## config.mk

```make
export PLATFORM = asap7
export DESIGN_NAME = keypad_scan_ctrl
export DESIGN_NICKNAME = d
export VERILOG_FILES = /design/src/rtl/keypad_pkg.sv /design/src/rtl/scan_tick_gen.sv /design/src/rtl/keypad_scan_ctrl.sv
export SDC_FILE = /design/constraint.sdc
export NUM_CORES = 1
export LEC_CHECK = 0
export BUFFER_PORTS_ARGS = -buffer_cell BUFx2_ASAP7_75t_R
export CORE_MARGIN = 1.5
export CORE_UTILIZATION = 30
export CORNER = TC
export CTS_CLUSTER_DIAMETER = 50
export DETAILED_ROUTE_END_ITERATION = 8
export GPL_TIMING_DRIVEN = 0
export PLACE_DENSITY = 0.55
export SETUP_SLACK_MARGIN = 5.0
export SKIP_LAST_GASP = 1
export SLEW_MARGIN = 20
export SYNTH_ARGS = -nofsm -noshare
export SYNTH_HDL_FRONTEND = slang
export SYNTH_SLANG_ARGS = --single-unit
```

## constraint.sdc

```tcl
# times in ps, capacitances in fF
create_clock -name clk -period 330 [get_ports clk]
set_input_delay 66 -clock clk [delete_from_list [all_inputs] [get_ports clk]]
set_output_delay 66 -clock clk [all_outputs]
set_load 0.5 [all_outputs]
```

## src/rtl/keypad_pkg.sv

```systemverilog
// Shared types and key-code mapping for the 4x4 keypad scanner.
package keypad_pkg;

  typedef enum logic [2:0] {SCAN, DEBOUNCE, PRESS, HOLD, RELEASE} kp_state_t;

  localparam logic [3:0] KEY_STAR = 4'hE;
  localparam logic [3:0] KEY_HASH = 4'hF;

  function automatic logic [3:0] key_map(input logic [1:0] row, input logic [1:0] col);
    logic [3:0] code;
    unique case ({row, col})
      4'b00_00: code = 4'h1;
      4'b00_01: code = 4'h2;
      4'b00_10: code = 4'h3;
      4'b00_11: code = 4'hA;
      4'b01_00: code = 4'h4;
      4'b01_01: code = 4'h5;
      4'b01_10: code = 4'h6;
      4'b01_11: code = 4'hB;
      4'b10_00: code = 4'h7;
      4'b10_01: code = 4'h8;
      4'b10_10: code = 4'h9;
      4'b10_11: code = 4'hC;
      4'b11_00: code = KEY_STAR;
      4'b11_01: code = 4'h0;
      4'b11_10: code = KEY_HASH;
      default:  code = 4'hD;
    endcase
    return code;
  endfunction

endpackage

```

## src/rtl/scan_tick_gen.sv

```systemverilog
// Free-running divider producing a one-cycle tick every CLK_FREQ/SCAN_FREQ clocks.
module scan_tick_gen #(
  parameter int unsigned CLK_FREQ  = 27_000_000,
  parameter int unsigned SCAN_FREQ = 1_000
) (
  input  logic clk,
  input  logic rst,
  output logic tick
);

  localparam int unsigned TickDiv = CLK_FREQ / SCAN_FREQ;
  localparam int unsigned CntW    = (TickDiv > 1) ? $clog2(TickDiv) : 1;
  localparam logic [CntW-1:0] CntMax = CntW'(TickDiv - 1);

  logic [CntW-1:0] r_cnt;
  logic            w_wrap;

  assign w_wrap = (r_cnt == CntMax);
  assign tick   = w_wrap;

  always_ff @(posedge clk or negedge rst) begin
    if (!rst) begin
      r_cnt <= '0;
    end else if (w_wrap) begin
      r_cnt <= '0;
    end else begin
      r_cnt <= r_cnt + 1'b1;
    end
  end

endmodule

```

## src/rtl/keypad_scan_ctrl.sv

```systemverilog
// 4x4 keypad row scanner with press/release debounce and a valid/ready key output.
module keypad_scan_ctrl
  import keypad_pkg::*;
#(
  parameter int unsigned CLK_FREQ  = 27_000_000,
  parameter int unsigned SCAN_FREQ = 1_000,
  parameter int unsigned DEB_TICKS = 10
) (
  input  logic       clk,
  input  logic       rst,
  input  logic [3:0] col_n,
  output logic [3:0] row_n,
  output logic [3:0] key_code,
  output logic       key_valid,
  input  logic       key_ready,
  output logic       overrun
);

  localparam int unsigned DebW = $clog2(DEB_TICKS + 1);
  localparam logic [DebW-1:0] DebMax = DebW'(DEB_TICKS);
  localparam logic [DebW-1:0] DebOne = DebW'(1);

  logic            w_tick;
  logic [3:0]      r_col_s1, r_col_s2;
  kp_state_t       r_state, w_state_d;
  logic [1:0]      r_row_idx, w_row_idx_d;
  logic [1:0]      r_col_idx, w_col_idx_d;
  logic [DebW-1:0] r_deb_cnt, w_deb_cnt_d, w_deb_inc;
  logic [3:0]      r_row_n;
  logic [3:0]      r_key_code, w_key_code_d;
  logic            r_key_valid, w_key_valid_d;
  logic            r_overrun, w_overrun_d;
  logic            w_all_high;
  logic [1:0]      w_low_col;

  scan_tick_gen #(
    .CLK_FREQ (CLK_FREQ),
    .SCAN_FREQ(SCAN_FREQ)
  ) u_tick (
    .clk (clk),
    .rst (rst),
    .tick(w_tick)
  );

  assign w_all_high = (r_col_s2 == 4'b1111);
  assign w_deb_inc  = (r_deb_cnt >= DebMax) ? DebMax : r_deb_cnt + 1'b1;

  // Lowest-index active column wins when several are low.
  always_comb begin
    w_low_col = 2'd3;
    if (!r_col_s2[0])      w_low_col = 2'd0;
    else if (!r_col_s2[1]) w_low_col = 2'd1;
    else if (!r_col_s2[2]) w_low_col = 2'd2;
  end

  always_comb begin
    w_state_d     = r_state;
    w_row_idx_d   = r_row_idx;
    w_col_idx_d   = r_col_idx;
    w_deb_cnt_d   = r_deb_cnt;
    w_key_code_d  = r_key_code;
    w_key_valid_d = r_key_valid;
    w_overrun_d   = 1'b0;

    if (r_key_valid && key_ready) w_key_valid_d = 1'b0;

    unique case (r_state)
      SCAN: if (w_tick) begin
        if (w_all_high) begin
          w_row_idx_d = r_row_idx + 1'b1;
        end else begin
          w_col_idx_d = w_low_col;
          w_deb_cnt_d = DebOne;
          w_state_d   = DEBOUNCE;
        end
      end
      DEBOUNCE: if (w_tick) begin
        if (!r_col_s2[r_col_idx]) begin
          w_deb_cnt_d = w_deb_inc;
          if (w_deb_inc == DebMax) w_state_d = PRESS;
        end else begin
          w_row_idx_d = r_row_idx + 1'b1;
          w_state_d   = SCAN;
        end
      end
      // A same-cycle handshake frees the slot, so the new key loads without overrun.
      PRESS: begin
        if (!r_key_valid || key_ready) begin
          w_key_code_d  = key_map(r_row_idx, r_col_idx);
          w_key_valid_d = 1'b1;
        end else begin
          w_overrun_d = 1'b1;
        end
        w_state_d = HOLD;
      end
      HOLD: if (w_tick && w_all_high) begin
        w_deb_cnt_d = DebOne;
        w_state_d   = RELEASE;
      end
      RELEASE: if (w_tick) begin
        if (w_all_high) begin
          w_deb_cnt_d = w_deb_inc;
          if (w_deb_inc == DebMax) begin
            w_row_idx_d = r_row_idx + 1'b1;
            w_state_d   = SCAN;
          end
        end else begin
          w_state_d = HOLD;
        end
      end
      default: w_state_d = SCAN;
    endcase
  end

  always_ff @(posedge clk or negedge rst) begin
    if (!rst) begin
      r_col_s1    <= 4'b1111;
      r_col_s2    <= 4'b1111;
      r_state     <= SCAN;
      r_row_idx   <= 2'd0;
      r_col_idx   <= 2'd0;
      r_deb_cnt   <= '0;
      r_row_n     <= 4'b1110;
      r_key_code  <= 4'h0;
      r_key_valid <= 1'b0;
      r_overrun   <= 1'b0;
    end else begin
      r_col_s1    <= col_n;
      r_col_s2    <= r_col_s1;
      r_state     <= w_state_d;
      r_row_idx   <= w_row_idx_d;
      r_col_idx   <= w_col_idx_d;
      r_deb_cnt   <= w_deb_cnt_d;
      r_row_n     <= ~(4'b0001 << w_row_idx_d);
      r_key_code  <= w_key_code_d;
      r_key_valid <= w_key_valid_d;
      r_overrun   <= w_overrun_d;
    end
  end

  assign row_n     = r_row_n;
  assign key_code  = r_key_code;
  assign key_valid = r_key_valid;
  assign overrun   = r_overrun;

endmodule
```

## asap7_excerpts/config.mk

```make
# Some lines of asap7/config.mk
# The design's config.mk overrides what is set with ?=.
export DONT_USE_CELLS          = *x1p*_ASAP7* *xp*_ASAP7*
export DONT_USE_CELLS          += SDF* ICG*
export IO_PLACER_H             ?= M4
export IO_PLACER_V             ?= M5
export PLACE_DENSITY ?= 0.60
export MIN_ROUTING_LAYER       ?= M2
export MIN_CLK_ROUTING_LAYER   ?= M4
export MAX_ROUTING_LAYER       ?= M7
```

## asap7_excerpts/tech.lef

```lef
# Some lines of asap7/lef/asap7_tech_1x_201209.lef
LAYER M2
  TYPE ROUTING ;
  DIRECTION HORIZONTAL ;
  WIDTH 0.018 ;
  PITCH 0.045 0.036 ;
END M2
LAYER M3
  TYPE ROUTING ;
  DIRECTION VERTICAL ;
  PITCH 0.036 ;
  WIDTH 0.018 ;
END M3
LAYER M4
  TYPE ROUTING ;
  DIRECTION HORIZONTAL ;
  PITCH 0.048 ;
  WIDTH 0.024 ;
END M4
LAYER M5
  TYPE ROUTING ;
  DIRECTION VERTICAL ;
  PITCH 0.048 ;
  WIDTH 0.024 ;
END M5
LAYER M6
  TYPE ROUTING ;
  DIRECTION HORIZONTAL ;
  PITCH 0.064 ;
  WIDTH 0.032 ;
END M6
LAYER M7
  TYPE ROUTING ;
  DIRECTION VERTICAL ;
  PITCH 0.064 ;
  WIDTH 0.032 ;
  TYPE ROUTING ;
  DIRECTION VERTICAL ;
END M7
# Some lines of asap7/lef/asap7sc7p5t_28_R_1x_220121a.lef
SITE asap7sc7p5t
  CLASS CORE ;
  SIZE 0.054 BY 0.270 ;
END asap7sc7p5t
```

## asap7_excerpts/setRC.tcl

```tcl
# Some lines of asap7/setRC.tcl
# Resistance in kohm and capacitance in fF, per um of wire. Final timing uses extracted values instead.
set_layer_rc -layer M2 -resistance 4.62311E-02 -capacitance 1.84542E-01
set_layer_rc -layer M3 -resistance 3.63251E-02 -capacitance 1.53955E-01
set_layer_rc -layer M4 -resistance 2.03083E-02 -capacitance 1.89434E-01
set_layer_rc -layer M5 -resistance 1.93005E-02 -capacitance 1.71593E-01
set_layer_rc -layer M6 -resistance 1.18619E-02 -capacitance 1.76146E-01
set_layer_rc -layer M7 -resistance 1.25311E-02 -capacitance 1.47030E-01
set_wire_rc -signal -resistance 3.23151E-02 -capacitance 1.73323E-01
set_wire_rc -clock -resistance 5.13971E-02 -capacitance 1.44549E-01
```

## asap7_excerpts/cells.lib

```liberty
/* An excerpt, not the whole library; the values are those that the flow read. It holds, for a
   selection of cell families, the type with the most total area after synthesis of the first run.
   Some cells of the worst setup path after layout of the first run are included. Some of that
   path's arcs have their delay table, in full. Of an arc's conditions, only those that set its
   delay on the path are kept. Further tables are examples, with their first few index points only.
   Units and nominal conditions, the same in each file, are given once. Everything else is left out.
   */
/* asap7/lib/NLDM/asap7sc7p5t_AO_RVT_TT_nldm_211120.lib.gz */
library (asap7sc7p5t_AO_RVT_TT_nldm_211120) {
  delay_model : table_lookup;
  capacitive_load_unit (1,ff);
  leakage_power_unit : "1pW";
  time_unit : "1ps";
  voltage_unit : "1V";
  nom_temperature : 25;
  nom_voltage : 0.7;
  operating_conditions (PVT_0P7V_25C) {
    process : 1;
    temperature : 25;
    voltage : 0.7;
  }
  cell (AO21x1_ASAP7_75t_R) {
    area : 0.08748;
    leakage_power () {
      value : 121.333;
    }
    pin (Y) {
      direction : output;
      function : "(A1 * A2) + (B)";
    }
    pin (A1) {
      direction : input;
      capacitance : 0.556025;
    }
    pin (A2) {
      direction : input;
      capacitance : 0.57002;
    }
    pin (B) {
      direction : input;
      capacitance : 0.570737;
    }
  }
}
/* asap7/lib/NLDM/asap7sc7p5t_INVBUF_RVT_TT_nldm_220122.lib.gz */
library (asap7sc7p5t_INVBUF_RVT_TT_nldm_211120) {
  cell (INVx1_ASAP7_75t_R) {
    area : 0.04374;
    leakage_power () {
      value : 51.1588;
    }
    pin (Y) {
      direction : output;
      function : "!A";
    }
    pin (A) {
      direction : input;
      capacitance : 0.619928;
    }
  }
}
/* asap7/lib/NLDM/asap7sc7p5t_SEQ_RVT_TT_nldm_220123.lib */
library (asap7sc7p5t_SEQ_RVT_TT_nldm_220123) {
  lu_table_template (delay_template_7x7) {
    variable_1 : input_net_transition;
    variable_2 : total_output_net_capacitance;
  }
  power_lut_template (passive_power_template_7x1) {
    variable_1 : input_transition_time;
  }
  cell (DFFASRHQNx1_ASAP7_75t_R) {
    area : 0.37908;
    leakage_power () {
      value : 288.555;
    }
    pin (QN) {
      direction : output;
      function : "IQN";
      timing () {
        related_pin : "CLK";
        timing_sense : non_unate;
        timing_type : rising_edge;
        cell_fall (delay_template_7x7) {
          index_1 ("5, 10, 20, 40, 80, 160, 320");
          index_2 ("0.72, 1.44, 2.88, 5.76, 11.52, 23.04, 46.08");
          values ( \
            "52.3163, 58.133, 67.2161, 80.6453, 102.26, 141.037, 216.121", \
            "54.0278, 59.8579, 68.9454, 82.3745, 103.994, 142.767, 217.848", \
            "57.3852, 63.2169, 72.3062, 85.7377, 107.359, 146.133, 221.215", \
            "63.0432, 68.8819, 77.9739, 91.4094, 113.046, 151.79, 226.828", \
            "71.2421, 77.1001, 86.1947, 99.6339, 121.274, 160.028, 235.072", \
            "82.509, 88.3227, 97.4044, 110.844, 132.466, 171.227, 246.26", \
            "97.6352, 103.419, 112.47, 125.896, 147.549, 186.348, 261.403" \
          );
        }
      }
    }
    pin (CLK) {
      direction : input;
      capacitance : 0.462899;
      internal_power () {
        when : "(!D * !RESETN * !SETN * !QN)";
        rise_power (passive_power_template_7x1) {
          index_1 ("5, 10");
          values ( \
            "0.267014, 0.264108" \
          );
        }
      }
    }
    pin (D) {
      direction : input;
      capacitance : 0.561679;
    }
    pin (RESETN) {
      direction : input;
      capacitance : 0.73979;
    }
    pin (SETN) {
      direction : input;
      capacitance : 1.07945;
    }
    ff (IQN,IQNN) {
      clear : "!SETN";
      clocked_on : "CLK";
      next_state : "!D";
      preset : "!RESETN";
    }
  }
}
/* asap7/lib/NLDM/asap7sc7p5t_SIMPLE_RVT_TT_nldm_211120.lib.gz */
library (asap7sc7p5t_SIMPLE_RVT_TT_nldm_211120) {
  lu_table_template (delay_template_7x7_x1) {
    variable_1 : input_net_transition;
    variable_2 : total_output_net_capacitance;
  }
  cell (AND2x2_ASAP7_75t_R) {
    area : 0.08748;
    leakage_power () {
      value : 149.786;
    }
    pin (Y) {
      direction : output;
      function : "(A * B)";
    }
    pin (A) {
      direction : input;
      capacitance : 0.483326;
    }
    pin (B) {
      direction : input;
      capacitance : 0.526322;
    }
  }
  cell (NAND2x1_ASAP7_75t_R) {
    area : 0.08748;
    leakage_power () {
      value : 91.2355;
    }
    pin (Y) {
      direction : output;
      function : "(!A) + (!B)";
    }
    pin (A) {
      direction : input;
      capacitance : 0.990183;
    }
    pin (B) {
      direction : input;
      capacitance : 0.990331;
    }
  }
  cell (XOR2x2_ASAP7_75t_R) {
    area : 0.16038;
    pin (Y) {
      direction : output;
      function : "(A * !B) + (!A * B)";
      timing () {
        related_pin : "B";
        timing_sense : negative_unate;
        timing_type : combinational;
        when : "A";
        cell_rise (delay_template_7x7_x1) {
          index_1 ("5, 10, 20, 40, 80, 160, 320");
          index_2 ("1.44, 2.88, 5.76, 11.52, 23.04, 46.08, 92.16");
          values ( \
            "32.5345, 36.3248, 42.84, 54.7157, 77.7193, 123.356, 214.509", \
            "34.2749, 38.0655, 44.5554, 56.4433, 79.4343, 125.095, 216.234", \
            "37.7394, 41.5295, 48.0387, 59.902, 82.9035, 128.555, 219.702", \
            "43.6157, 47.4716, 53.9766, 65.8144, 88.7999, 134.452, 225.6", \
            "52.0016, 55.7896, 62.2897, 74.1808, 97.1982, 142.854, 233.986", \
            "63.9462, 67.7605, 74.2719, 86.1931, 109.219, 154.952, 246.014", \
            "81.2097, 85.0174, 91.5746, 103.507, 126.559, 172.199, 263.328" \
          );
        }
      }
    }
    pin (A) {
      direction : input;
      capacitance : 0.920837;
    }
    pin (B) {
      direction : input;
      capacitance : 0.972031;
    }
  }
}
```

* Yosys cells after proc, flatten, opt, wreduce, memory -nomap -nowiden
Memories as Yosys holds them, arrays and structs flattened. A register that Yosys moved wholly into a read port is not among the register bits.
Index checks and enable logic that the tools add are counted.
** Storage, ports and cells
- Flip-flop bits (word level) :: 40
- Latch bits :: 0
- RAM bits :: 0
- ROM bits :: 64
- Bits of input ports :: 7
- Output and inout bits :: 10
- Memories kept :: 1
** Memory list
- (no name shown) :: depth 16, bits a word 4, rd ports 1, clocked after Yosys merged registers in 1, wr ports 0, line keypad_pkg.sv:11 : unique case ({row, col})
** Cells by class
- Add/subtract/negate cells :: 3
- $mul :: 0
- Divide/modulo/power cells :: 0
- Order comparisons :: 2
- Eq/ne operators :: 16
- Shift operators :: 1
- Mux-type cells :: 38
- Bitwise logic cells :: 2
- Reduce and logical (&&, ||, !) cells :: 11
** Operator list (count)
- 2-to-1 mux 4 bit :: 8
- 2-to-1 mux 3 bit :: 9
- 2-to-1 mux 2 bit :: 9
- one-hot mux 4 bit (4 select lines) :: 1
- adder 15 x 1 -> 15 bit, second input constant :: 1
- == test 15 bit, second input constant :: 1
- 2-to-1 mux 15 bit :: 1
- one-hot mux 3 bit (5 select lines) :: 1
- != test 2 bit, second input constant :: 7
- == test 4 bit, second input constant :: 2
- AND reduction 8 bit :: 1
- 2-to-1 mux 1 bit :: 7
- AND reduction 7 bit :: 1
- == test 3 x 2 -> 1 bit, second input constant :: 2
- != test 3 bit, second input constant :: 2
- one-hot mux 2 bit (3 select lines) :: 1
- adder 4 x 1 -> 4 bit, second input constant :: 1
- greater-or-equal comparator 4 bit, second input constant :: 1
- NOT 4 bit :: 1
- nonzero test 4 bit :: 1
- left shift 1 x 2 -> 4 bit, first input constant :: 1
- == test 3 x 1 -> 1 bit, second input constant :: 1
- == test 3 bit, second input constant :: 1
- logical NOT 3 bit :: 1
- 9 further kinds :: 11

* Depth between registers and ports, before layout
Gate-level depths: netlist of the first run.
- Depth in word-level cells :: 9
- Depth in mapped cells :: 8

* By module
A second synthesis of the first run with hierarchy kept.
** Unflattened totals
- Cells, all modules :: 234
- Area total of the unflattened synthesis :: 34.569 µm²
** Modules (own cells, without submodules)
- keypad_scan_ctrl :: instances 1, cells each 171, area each 24.028 µm²
- scan_tick_gen :: instances 1, cells each 63, area each 10.541 µm²

* Worst setup path before layout of the first run
No wires, ideal clock.
- Path type :: flip-flop to flip-flop
- Start :: register u_tick.r_cnt[0]
- End :: register u_tick.r_cnt[14]
- Arrival :: 302.2 ps
- Setup slack :: 9.2 ps
- Cell stages (with the launch flop) :: 7
- Buffers on the path :: 0
- Clock period less this slack :: 320.8 ps
- Path through :: DFFASRHQNx1 OR5x1 OR4x1 OR3x1 OR2x2 XOR2x2 AND2x4
** Between the ends
- Longest elaborated chain between the ends :: 2
- Elaborated cells on any way between the ends :: 3
- Those cells by class :: 1 x add/sub; 1 x eq/ne; 1 x mux
** Ends and longest elaborated chain
- from (decl) :: line scan_tick_gen.sv:15 : logic [CntW-1:0] r_cnt;
- from (signal assigned) :: line scan_tick_gen.sv:27 : r_cnt <= r_cnt + 1'b1;
- adder 15 x 1 -> 15 bit or == test 15 bit (tied branches) :: line scan_tick_gen.sv:27, scan_tick_gen.sv:18
- 2-to-1 mux 15 bit * :: line scan_tick_gen.sv:24 : end else if (w_wrap) begin
Mark *: on every way between the ends. The rest lies on a longest branch, timed or not.
A chain may end at the register's enable or synchronous reset.

* Worst setup path after layout of the first run
- Start :: register u_tick.r_cnt[1]
- End :: register u_tick.r_cnt[14]
Same word-level chain as after synthesis.

* Use of the excerpt's cells after synthesis of the first run
** Instances and area
- DFFASRHQNx1 :: count 44, total area 16.680 µm²
- INVx1 :: count 32, total area 1.400 µm²
- NAND2x1 :: count 16, total area 1.400 µm²
- AND2x2 :: count 14, total area 1.225 µm²
- AO21x1 :: count 14, total area 1.225 µm²
- XOR2x2 :: count 5, total area 0.802 µm²
- types not in the excerpt (27) :: count 107, total area 11.649 µm²
- all cells :: count 232, total area 34.380 µm²

* Cell delays on the worst setup path of the routed design of the first run
With extracted wires. A load is pins plus wire; the timer also models wire resistance, so a delay can differ from the table's value at that load.
** Start of the path
- Path type :: flip-flop to flip-flop
- Clock arrival at the launching flip-flop :: 57.8 ps
** Arc by arc
- DFFASRHQNx1 :: timing arc CLK to QN, edge in and out rise to fall, input wire delay 0.0 ps, input slew 26.5 ps, load 3.40 fF, arc delay 76.4 ps
- OR5x1 :: timing arc D to Y, edge in and out fall to fall, input wire delay 0.4 ps, input slew 42.5 ps, load 2.27 fF, arc delay 60.3 ps
- OR4x1 :: timing arc C to Y, edge in and out fall to fall, input wire delay 0.3 ps, input slew 28.4 ps, load 2.43 fF, arc delay 49.1 ps
- OR3x1 :: timing arc C to Y, edge in and out fall to fall, input wire delay 0.3 ps, input slew 26.8 ps, load 1.67 fF, arc delay 36.9 ps
- OR2x2 :: timing arc B to Y, edge in and out fall to fall, input wire delay 0.1 ps, input slew 19.3 ps, load 1.61 fF, arc delay 27.5 ps
- XOR2x2 :: timing arc B to Y, edge in and out fall to rise, input wire delay 0.1 ps, input slew 12.5 ps, load 1.03 fF, arc delay 34.0 ps
- AND2x4 :: timing arc B to Y, edge in and out rise to rise, input wire delay 0.1 ps, input slew 11.2 ps, load 0.64 fF, arc delay 17.8 ps
** End of the path
- Arrival :: 361.1 ps
- Required time :: 372.8 ps
- Setup slack :: 11.7 ps

==> results of run 1 <==
worst max path at each step:
stage | from | endpoint | slack, ps | cells past startpoint
after detailed placement | u_tick.r_cnt[0] | u_tick.r_cnt[14] | -5 | 6
final | u_tick.r_cnt[1] | u_tick.r_cnt[14] | 12 | 6
after global placement | u_tick.r_cnt[0] | u_tick.r_cnt[14] | -3 | 6
after CTS | u_tick.r_cnt[0] | u_tick.r_cnt[14] | 5 | 6
after floorplan | u_tick.r_cnt[0] | u_tick.r_cnt[14] | 9 | 6
after global routing | u_tick.r_cnt[0] | u_tick.r_cnt[14] | 4 | 6
cells in the final DEF (no fill, tap or decap), types with 2 or more instances in the layout:
cell / netlist / layout
OR5x1: 4 / 4
OR2x2: 7 / 7
NOR2x1: 9 / 9
XNOR2x2: 6 / 6
TIEHIx1: 1 / 44
NAND2x1: 16 / 16
AND3x1: 13 / 13
AND4x1: 4 / 4
BUFx2: 3 / 19
AO222x2: 2 / 2
OR4x1: 9 / 9
XOR2x2: 5 / 5
AND2x2: 14 / 14
BUFx3: 1 / 14
DFFASRHQNx1: 44 / 44
AOI21x1: 9 / 9
OR3x1: 12 / 12
OAI21x1: 4 / 4
AO21x1: 14 / 14
BUFx4: 0 / 5
OA21x2: 7 / 7
AOI221x1: 2 / 2
OA211x2: 3 / 3
INVx1: 32 / 32
BUFx6f: 2 / 2
state kept, by name, indices dropped and copies added (netlist names):
| signal | cells |
|---|---|
| key_code | 4 |
| r_col_s1 | 4 |
| r_deb_cnt | 4 |
| r_col_idx | 2 |
| row_n | 4 |
| overrun | 1 |
| u_tick.r_cnt | 15 |
| key_valid | 1 |
| r_col_s2 | 4 |
| r_row_idx | 2 |
| r_state | 3 |
timing repair:
item,4_1_cts,5_1_grt
setup endpoints to repair,1,3
pin swaps,1,1
setup buffers,1,12
routing by layer:
layer / GRT usage / wire (µm) / vias up
M1: - / - / 905
M2: 0.07983 / 241 / 1283
M3: 0.07378 / 281 / 64
M4: 0.01196 / 27 / 11
M5: 0.01101 / 10 / 0
M6: 0 / 0 / 0
M7: 0 / 0 / -
through the flow:
step,total power (W),instance area (µm²),hold slack (ps),setup slack [ps]
3_5_place_dp,0.0001177,39.70,47.50,-5.202
5_1_grt,0.0002204,41.71,1.607,4.104
6_report,0.0002128,41.71,4.869,11.65
3_3_place_gp,0.0001176,39.70,46.85,-2.768
2_1_floorplan,0.0001126,36.26,39.33,9.213
4_1_cts,0.0002145,40.66,4.105,5.468
final cells by class:
| cell class | instances | share of cell area |
|---|---|---|
| tie | 44 | 0.04614 |
| inverter | 32 | 0.03355 |
| tap | 78 | 0.05453 |
| sequential | 44 | 0.3999 |
| clock buffer | 6 | 0.01713 |
| timing repair buffer | 29 | 0.05523 |
| clock inverter | 2 | 0.003845 |
| multi-input combinational | 149 | 0.3754 |
| buffer | 6 | 0.01433 |
worst register-to-register path: stages, from the launching register on:
cell	delay (ps)
DFFASRHQNx1	76
OR5x1	61
OR4x1	49
OR3x1	37
OR2x2	28
XOR2x2	34
AND2x4	18
cells by family after synthesis:
logic type             Yosys count  synth area share
XOR/XNOR                        11           0.05131
AO/OA/AOI/OAI                   46            0.1556
buffers and inverters           38           0.05810
other                            1          0.001272
flip-flops                      44            0.4852
AND/OR/NAND/NOR                 92            0.2485
report_power, final:
part	internal (W)	total, W	switching [W]	leakage [nW]
Clock	0.0000429	0.0000981	0.0000551	1.08
Sequential	0.000102	0.000103	0.000000930	7.05
Combinational	0.00000290	0.0000118	0.00000892	26.2
==> impl_metrics.json, run 1 <==
{
  "crit_path_end_kind": "flip-flop",
  "start_util": 0.3054,
  "postCtsResizedCells": 0,
  "clk-insertion-delay-late_ps": 58,
  "syn2layout_area_growth_pct": 21.33,
  "grt_max_degree": 45,
  "grt_pass1_wl_um": 928,
  "path_cells": "OR5x1, OR4x1, OR3x1, OR2x2, XOR2x2, AND2x4",
  "startpoint_type": "flip-flop",
  "hold_class": "input pin to flip-flop",
  "synth_area_um2": 34.38,
  "drv_slew": 0,
  "instances_no_fill": 390,
  "ys_types": 33,
  "drt_first_iter_violations": 33,
  "slowest_stage": "DFFASRHQNx1",
  "min_to": "r_col_s1[3]",
  "reg2reg_depth": 6,
  "drive_above_1_share": 0.2917,
  "cts_buffers": 5,
  "maxCapViolations": 0,
  "ys_seq_area_frac": 0.4852,
  "timing.setup.tns_ps": 0,
  "syn_avg_cell_area_um2": 0.1482,
  "ios": 17,
  "grtUsageTotal": 0.03631,
  "nets": 318,
  "max_freq_mhz": 3141,
  "finalCriticalPeriod_ps": 318.3,
  "io_buffers": 16,
  "drt_wl_total_um": 561,
  "dp_cells": 369,
  "routedWlPerCell_um": 1.438,
  "drc": 0,
  "cp.required_ps": 373,
  "async_reset_ff_frac": 1.000,
  "arrival_ps": 361,
  "synth_warnings": 1,
  "setup_viol_count_final": 0,
  "clock-root-buffer": "BUFx4",
  "finalCritPeriodShare": 0.9647,
  "critPathTopFamily": "simple AND/OR/NAND/NOR gates",
  "whs_path_depth": 1,
  "vias_per_cell": 5.803,
  "vias": 2263,
  "regArea_um2": 16.68,
  "slew_headroom": 0.3378,
  "rows": 39,
  "synth.top_cell.area_share": 0.4852,
  "peakVddDrop_mv": 2.200,
  "first_pass_iters": 3,
  "multiInputGateArea_um2": 15.66,
  "holdCritStartpoint": "col_n[3]",
  "post-route-util": 0.3705,
  "synth_area_leaders": "DFFASRHQNx1 49%, INVx1 4.1%, NAND2x1 4.1%, AND2x2 3.6%, AO21x1 3.6%",
  "dp.final_hpwl_um": 400.2,
  "synth-seq-cells": 44,
  "yosysMostFrequentCell": "DFFASRHQNx1",
  "grt_pass1_vias": 2061,
  "grt.overflow.total": 0,
  "worstMarginPinSlew_ps": 211.9,
  "diodes": 0,
  "p_per_area_nw_per_um2": 5102,
  "worst-path-buf-inv": 0,
  "rsz0062_at_grt": "false",
  "max_stage_delay_ps": 76,
  "cts_tree": "done",
  "p_leak_nw": 34.30,
  "final-hold-violation-count": 0,
  "die_w_um": 13.71,
  "dominantRegCellSynth": "DFFASRHQNx1",
  "coreArea_um2": 112.6,
  "status": "finished, final reports clean",
  "reg2reg_from": "u_tick.r_cnt[1]",
  "r2r-end": "u_tick.r_cnt[14]",
  "place_congestion": 0.5209,
  "ff2ff_setup_slack_ps": 12,
  "die_y_um": 13.71,
  "num-fill-cells": 554,
  "cts_buffer_depth": 2,
  "worstPathMaxFanout": 5,
  "dieArea_um2": 187.8,
  "finalClockSkew_ps": 4.381,
  "hold_buffers": 0,
  "yosys.area.top_type": "DFFASRHQNx1",
  "htree_levels": 2,
  "ant_nets": 0,
  "syn_inst": 232,
  "synth_common_cells": "44 x DFFASRHQNx1, 32 x INVx1, 16 x NAND2x1",
  "crit_type": "flip-flop to flip-flop",
  "cts_sinks": 44,
  "clk_pin_slew_ps": 27
}
Power figures use the tool's default switching activity.
==> run 2: changes to the inputs <==
Settings changed: CELL_PAD_IN_SITES_DETAIL_PLACEMENT set to 1, CELL_PAD_IN_SITES_GLOBAL_PLACEMENT set to 1, PLACE_DENSITY 0.55 to 0.63.
==> impl_metrics.json, run 2 (same netlist as run 1, synthesis figures left out) <==
{
  "grtUsageTotal": 0.04002,
  "drc": 0,
  "drt_first_iter_violations": 69,
  "timing.final.ws_setup_ps": 8.282,
  "largest_reg_flops": 15,
  "cp.required_ps": 372,
  "max_freq_mhz": 3108,
  "p_leak_nw": 35.16,
  "vias": 2318,
  "die_y_um": 13.71,
  "clock-root-buffer": "BUFx4",
  "p_clk_frac": 0.455,
  "dp.final_hpwl_um": 434.8,
  "rows": 39,
  "startpoint_type": "flip-flop",
  "sw_frac_of_total": 0.2757,
  "rsz0062_at_grt": "true",
  "drt_wl_total_um": 605,
  "start_util": 0.3054,
  "vias_per_cell": 5.913,
  "wl_m4_um": 31,
  "timing.setup.tns_ps": 0,
  "wirelength_m2_um": 259,
  "peakVddDrop_mv": 1.953,
  "ant_nets": 0,
  "worstPathMaxFanout": 3,
  "layout_common_cells": "44 x DFFASRHQNx1, 44 x TIEHIx1, 32 x INVx1",
  "die_w_um": 13.71,
  "drive_above_1_share": 0.2994,
  "clk-insertion-delay-late_ps": 57,
  "num-fill-cells": 676,
  "slew_headroom": 0.3249,
  "routedWlPerCell_um": 1.543,
  "crit_path_end_kind": "flip-flop",
  "hold_class": "input pin to flip-flop",
  "coreArea_um2": 112.6,
  "p_seq_frac": 0.489,
  "cts_buffers": 5,
  "top_layer": "M5",
  "finalCriticalPeriod_ps": 321.7,
  "grt_pass1_wl_um": 1014,
  "htree_levels": 2,
  "crit_type": "flip-flop to flip-flop",
  "dp_slack_ps": -5.581,
  "cts_tree": "done",
  "p_per_area_nw_per_um2": 5020,
  "io_buffers": 16,
  "grt_pass1_vias": 2169,
  "syn2layout_area_growth_pct": 22.26,
  "dr_wl_m3_um": 299,
  "cts_buffer_depth": 2,
  "grt.overflow.total": 0,
  "dieArea_um2": 187.8,
  "clk_pin_slew_ps": 24,
  "finalCritPeriodShare": 0.9749,
  "arrival_ps": 363,
  "worstMarginPinSlew_ps": 216.0,
  "maxCapViolations": 0,
  "first_pass_iters": 2,
  "status": "finished, final reports clean",
  "final-hold-violation-count": 0,
  "drv_slew": 0,
  "diodes": 0,
  "grt_max_degree": 45,
  "finalPower_w": 0.0002110,
  "p_int_w": 0.0001528,
  "p_comb_frac": 0.057,
  "p_switching_w": 0.00005817,
  "ios": 17,
  "regMostFlops": "u_tick.r_cnt",
  "ff2ff_setup_slack_ps": 8,
  "nets": 321,
  "cts_sinks": 44,
  "finalClockSkew_ps": 4.240,
  "setup_viol_count_final": 0,
  "place_congestion": 0.4988
}
run 2: cell types whose count changed in the layout (fill, tap and decap cells not counted), sizes merged:
cell | before | now
INV | 34 | 32
BUF | 41 | 45
run 2: final timing paths:
kind                                    end             from  cells after the start
hold reg to reg                 r_col_s2[2]      r_col_s1[2]                      1
min in group asynchronous          row_n[0]              rst                      1
setup / recovery           u_tick.r_cnt[14]  u_tick.r_cnt[0]                      7
setup reg to reg           u_tick.r_cnt[14]  u_tick.r_cnt[0]                      7
hold / removal                  r_col_s1[3]         col_n[3]                      1
max in group asynchronous       r_col_s2[3]              rst                      1
run 2: per-layer routing:
metal | vias to the layer above | global-route usage
M6 | 0 | 0
M2 | 1325 | 0.09024
M1 | 910 | -
M5 | 0 | 0.01164
M7 | - | 0
M3 | 70 | 0.07897
M4 | 13 | 0.01422
run 2: area by class of cell:
type	instances	area (µm²)	share of cell area
Buffer	6	0.5978	0.01422
Sequential cell	44	16.68	0.3968
Tap cell	78	2.274	0.05411
Inverter	32	1.400	0.03330
Multi-Input combinational cell	149	15.67	0.3729
Clock buffer	7	0.8602	0.02046
Timing Repair Buffer	32	2.624	0.06244
Tie cell	44	1.925	0.04579
run 2: timing repair:
action,in CTS,in global routing
pin swaps,1,6
endpoints found under the setup margin,1,3
setup buffers,5,11
gates resized for setup,0,1
hold buffers,0,0
run 2: through the flow:
step / cells / util / instance area [µm²] / hold slack [ps]
after floorplan: 275 / - / 36.26 / 39.33
after global placement: 369 / 0.3526 / 39.70 / 47.03
after detailed placement: 369 / 0.3526 / 39.70 / 47.14
after CTS: 381 / 0.3647 / 41.06 / 5.825
after global routing: 392 / 0.3733 / 42.03 / 2.695
final: 392 / 0.3733 / 42.03 / 7.421
run 2: worst max-delay path: stages (launching register included):
cell and delay (ps):
DFFASRHQNx1 68, BUFx3 25, OR5x1 50, OR4x1 48, OR3x1 36, OR2x2 28
XOR2x2 34, AND2x4 18
run 2: power by group through the flow:
| stage | registers (W) | logic, W | clock network (W) |
|---|---|---|---|
| 2_1_floorplan | 0.000106 | 0.00000639 | 0 |
| 4_1_cts | 0.000103 | 0.0000114 | 0.0000993 |
| 5_1_grt | 0.000103 | 0.0000131 | 0.000104 |
| 3_3_place_gp | 0.000106 | 0.0000113 | 0 |
| 3_5_place_dp | 0.000106 | 0.0000114 | 0 |
| 6_report | 0.000103 | 0.0000119 | 0.0000960 |
==> run 3: changes to the inputs <==
Settings changed: CORE_ASPECT_RATIO set to 0.9.
==> impl_metrics.json, run 3 (same netlist as run 1, synthesis figures left out) <==
{
  "peakVddDrop_mv": 1.938,
  "clock-root-buffer": "BUFx4",
  "dieArea_um2": 187.9,
  "start_util": 0.3064,
  "max_freq_mhz": 3175,
  "slew_headroom": 0.2655,
  "die_w_um": 14.28,
  "layout_common_cells": "44 x DFFASRHQNx1, 44 x TIEHIx1, 32 x INVx1",
  "grt_pass1_vias": 2162,
  "startpoint_type": "flip-flop",
  "crit_type": "flip-flop to flip-flop",
  "rsz0062_at_grt": "false",
  "hold_buffers": 0,
  "min_to": "r_col_s1[1]",
  "drc": 0,
  "rows": 37,
  "maxCapViolations": 0,
  "coreArea_um2": 112.2,
  "clk-insertion-delay-late_ps": 58,
  "dp_cells": 365,
  "multiInputGateArea_um2": 15.69,
  "io_buffers": 16,
  "drt_wl_total_um": 603,
  "htree_levels": 2,
  "arrival_ps": 356,
  "first_pass_iters": 2,
  "ios": 17,
  "cts_buffers": 5,
  "drv_slew": 0,
  "grt_max_degree": 45,
  "timing.final.ws_setup_ps": 15.02,
  "largest_reg_flops": 15,
  "setup_viol_count_final": 0,
  "syn2layout_area_growth_pct": 21.84,
  "die_y_um": 13.16,
  "reg2reg_from": "u_tick.r_cnt[0]",
  "p_per_area_nw_per_um2": 5040,
  "fin_area_um2": 41.89,
  "vias_per_cell": 5.889,
  "reg2reg_depth": 7,
  "dp.final_hpwl_um": 437.9,
  "wl_m4_um": 27,
  "wirelength_m2_um": 278,
  "regMostFlops": "u_tick.r_cnt",
  "cts_sinks": 44,
  "clk_pin_slew_ps": 27,
  "place_congestion": 0.5208,
  "dr_wl_m3_um": 286,
  "placed_cell_area_um2": 39.58,
  "status": "finished, final reports clean",
  "grt.overflow.total": 0,
  "final-hold-violation-count": 0,
  "crit_path_end_kind": "flip-flop",
  "worstPathMaxFanout": 5,
  "grt_pass1_wl_um": 1033,
  "p_leak_nw": 35.03,
  "regArea_um2": 16.68,
  "grtUsageTotal": 0.04020,
  "diodes": 0,
  "instances_no_fill": 389,
  "ff2ff_setup_slack_ps": 15,
  "cts_buffer_depth": 2,
  "drt_first_iter_violations": 58,
  "nets": 321,
  "ant_nets": 0,
  "whs_path_depth": 1,
  "finalCritPeriodShare": 0.9545,
  "worstMarginPinSlew_ps": 235.0,
  "cts_tree": "done",
  "holdCritStartpoint": "col_n[1]",
  "num-fill-cells": 675,
  "hold_class": "input pin to flip-flop",
  "dp_slack_ps": -5.227,
  "routedWlPerCell_um": 1.550,
  "finalCriticalPeriod_ps": 315.0,
  "finalClockSkew_ps": 4.181,
  "cp.required_ps": 371,
  "r2r-end": "r_deb_cnt[2]",
  "vias": 2291,
  "drive_above_1_share": 0.3048,
  "post-route-util": 0.3733
}
-- run 3: cell count changes in the layout (fill, tap and decap cells not counted) --
cell,change
BUFx10,+1
BUFx8,-2
OR3x1,-1
INVx4,+1
OR3x2,+1
BUFx6f,-1
INVx3,+1
BUFx3,+1
-- run 3: worst max-delay path: stages (launching register included) --
cell and delay (ps):
DFFASRHQNx1 65, BUFx3 28, OR3x2 44, OR3x1 38, NOR3x1 22, OA211x2 38
AND5x1 43, AO21x1 18
-- run 3: what timing repair did --
item                                   CTS  global route
endpoints found under the hold margin    0             0
pin swaps                                1             2
setup endpoints to repair                1             6
resized for setup                        0             2
setup buffers                            6            10
-- run 3: stage by stage --
step	total power, W	setup TNS [ps]	hold WS (ps)
after floorplan	0.0001126	0	39.33
after global placement	0.0001177	-4.790	46.81
after detailed placement	0.0001178	-5.227	47.93
after CTS	0.0002141	0	5.153
after global routing	0.0002201	0	2.863
final	0.0002111	0	5.273
-- run 3: area by class of cell --
type / count / share of cell area
buffer: 6 / 0.01427
clock buffer: 6 / 0.01706
clock inverter: 2 / 0.003829
inverter: 32 / 0.03341
multi-input combinational: 149 / 0.3745
sequential: 44 / 0.3982
tap: 74 / 0.05151
tie: 44 / 0.04595
timing repair buffer: 32 / 0.06126
-- run 3: worst max path at each step --
stage	slack, ps	start	end	depth (start not counted)
global route	6	u_tick.r_cnt[0]	u_tick.r_cnt[14]	6
CTS	7	u_tick.r_cnt[1]	u_tick.r_cnt[14]	6
floorplan	9	u_tick.r_cnt[0]	u_tick.r_cnt[14]	6
global placement	-5	u_tick.r_cnt[0]	u_tick.r_cnt[14]	6
detailed placement	-5	u_tick.r_cnt[0]	u_tick.r_cnt[14]	6
finish	15	u_tick.r_cnt[0]	r_deb_cnt[2]	7
-- run 3: power breakdown --
part,switching (W),internal (W)
combinational,0.00000905,0.00000293
clock,0.0000533,0.0000429
sequential,0.000000865,0.000102
total,0.0000632,0.000148
-- run 3: metal layers --
| layer | global-route usage | up-vias | share of wire |
|---|---|---|---|
| M7 | 0 | - | 0 |
| M6 | 0 | 0 | 0 |
| M5 | 0.008791 | 0 | 0.017 |
| M4 | 0.01180 | 11 | 0.045 |
| M3 | 0.07448 | 58 | 0.47 |
| M2 | 0.1011 | 1311 | 0.46 |
| M1 | - | 911 | - |
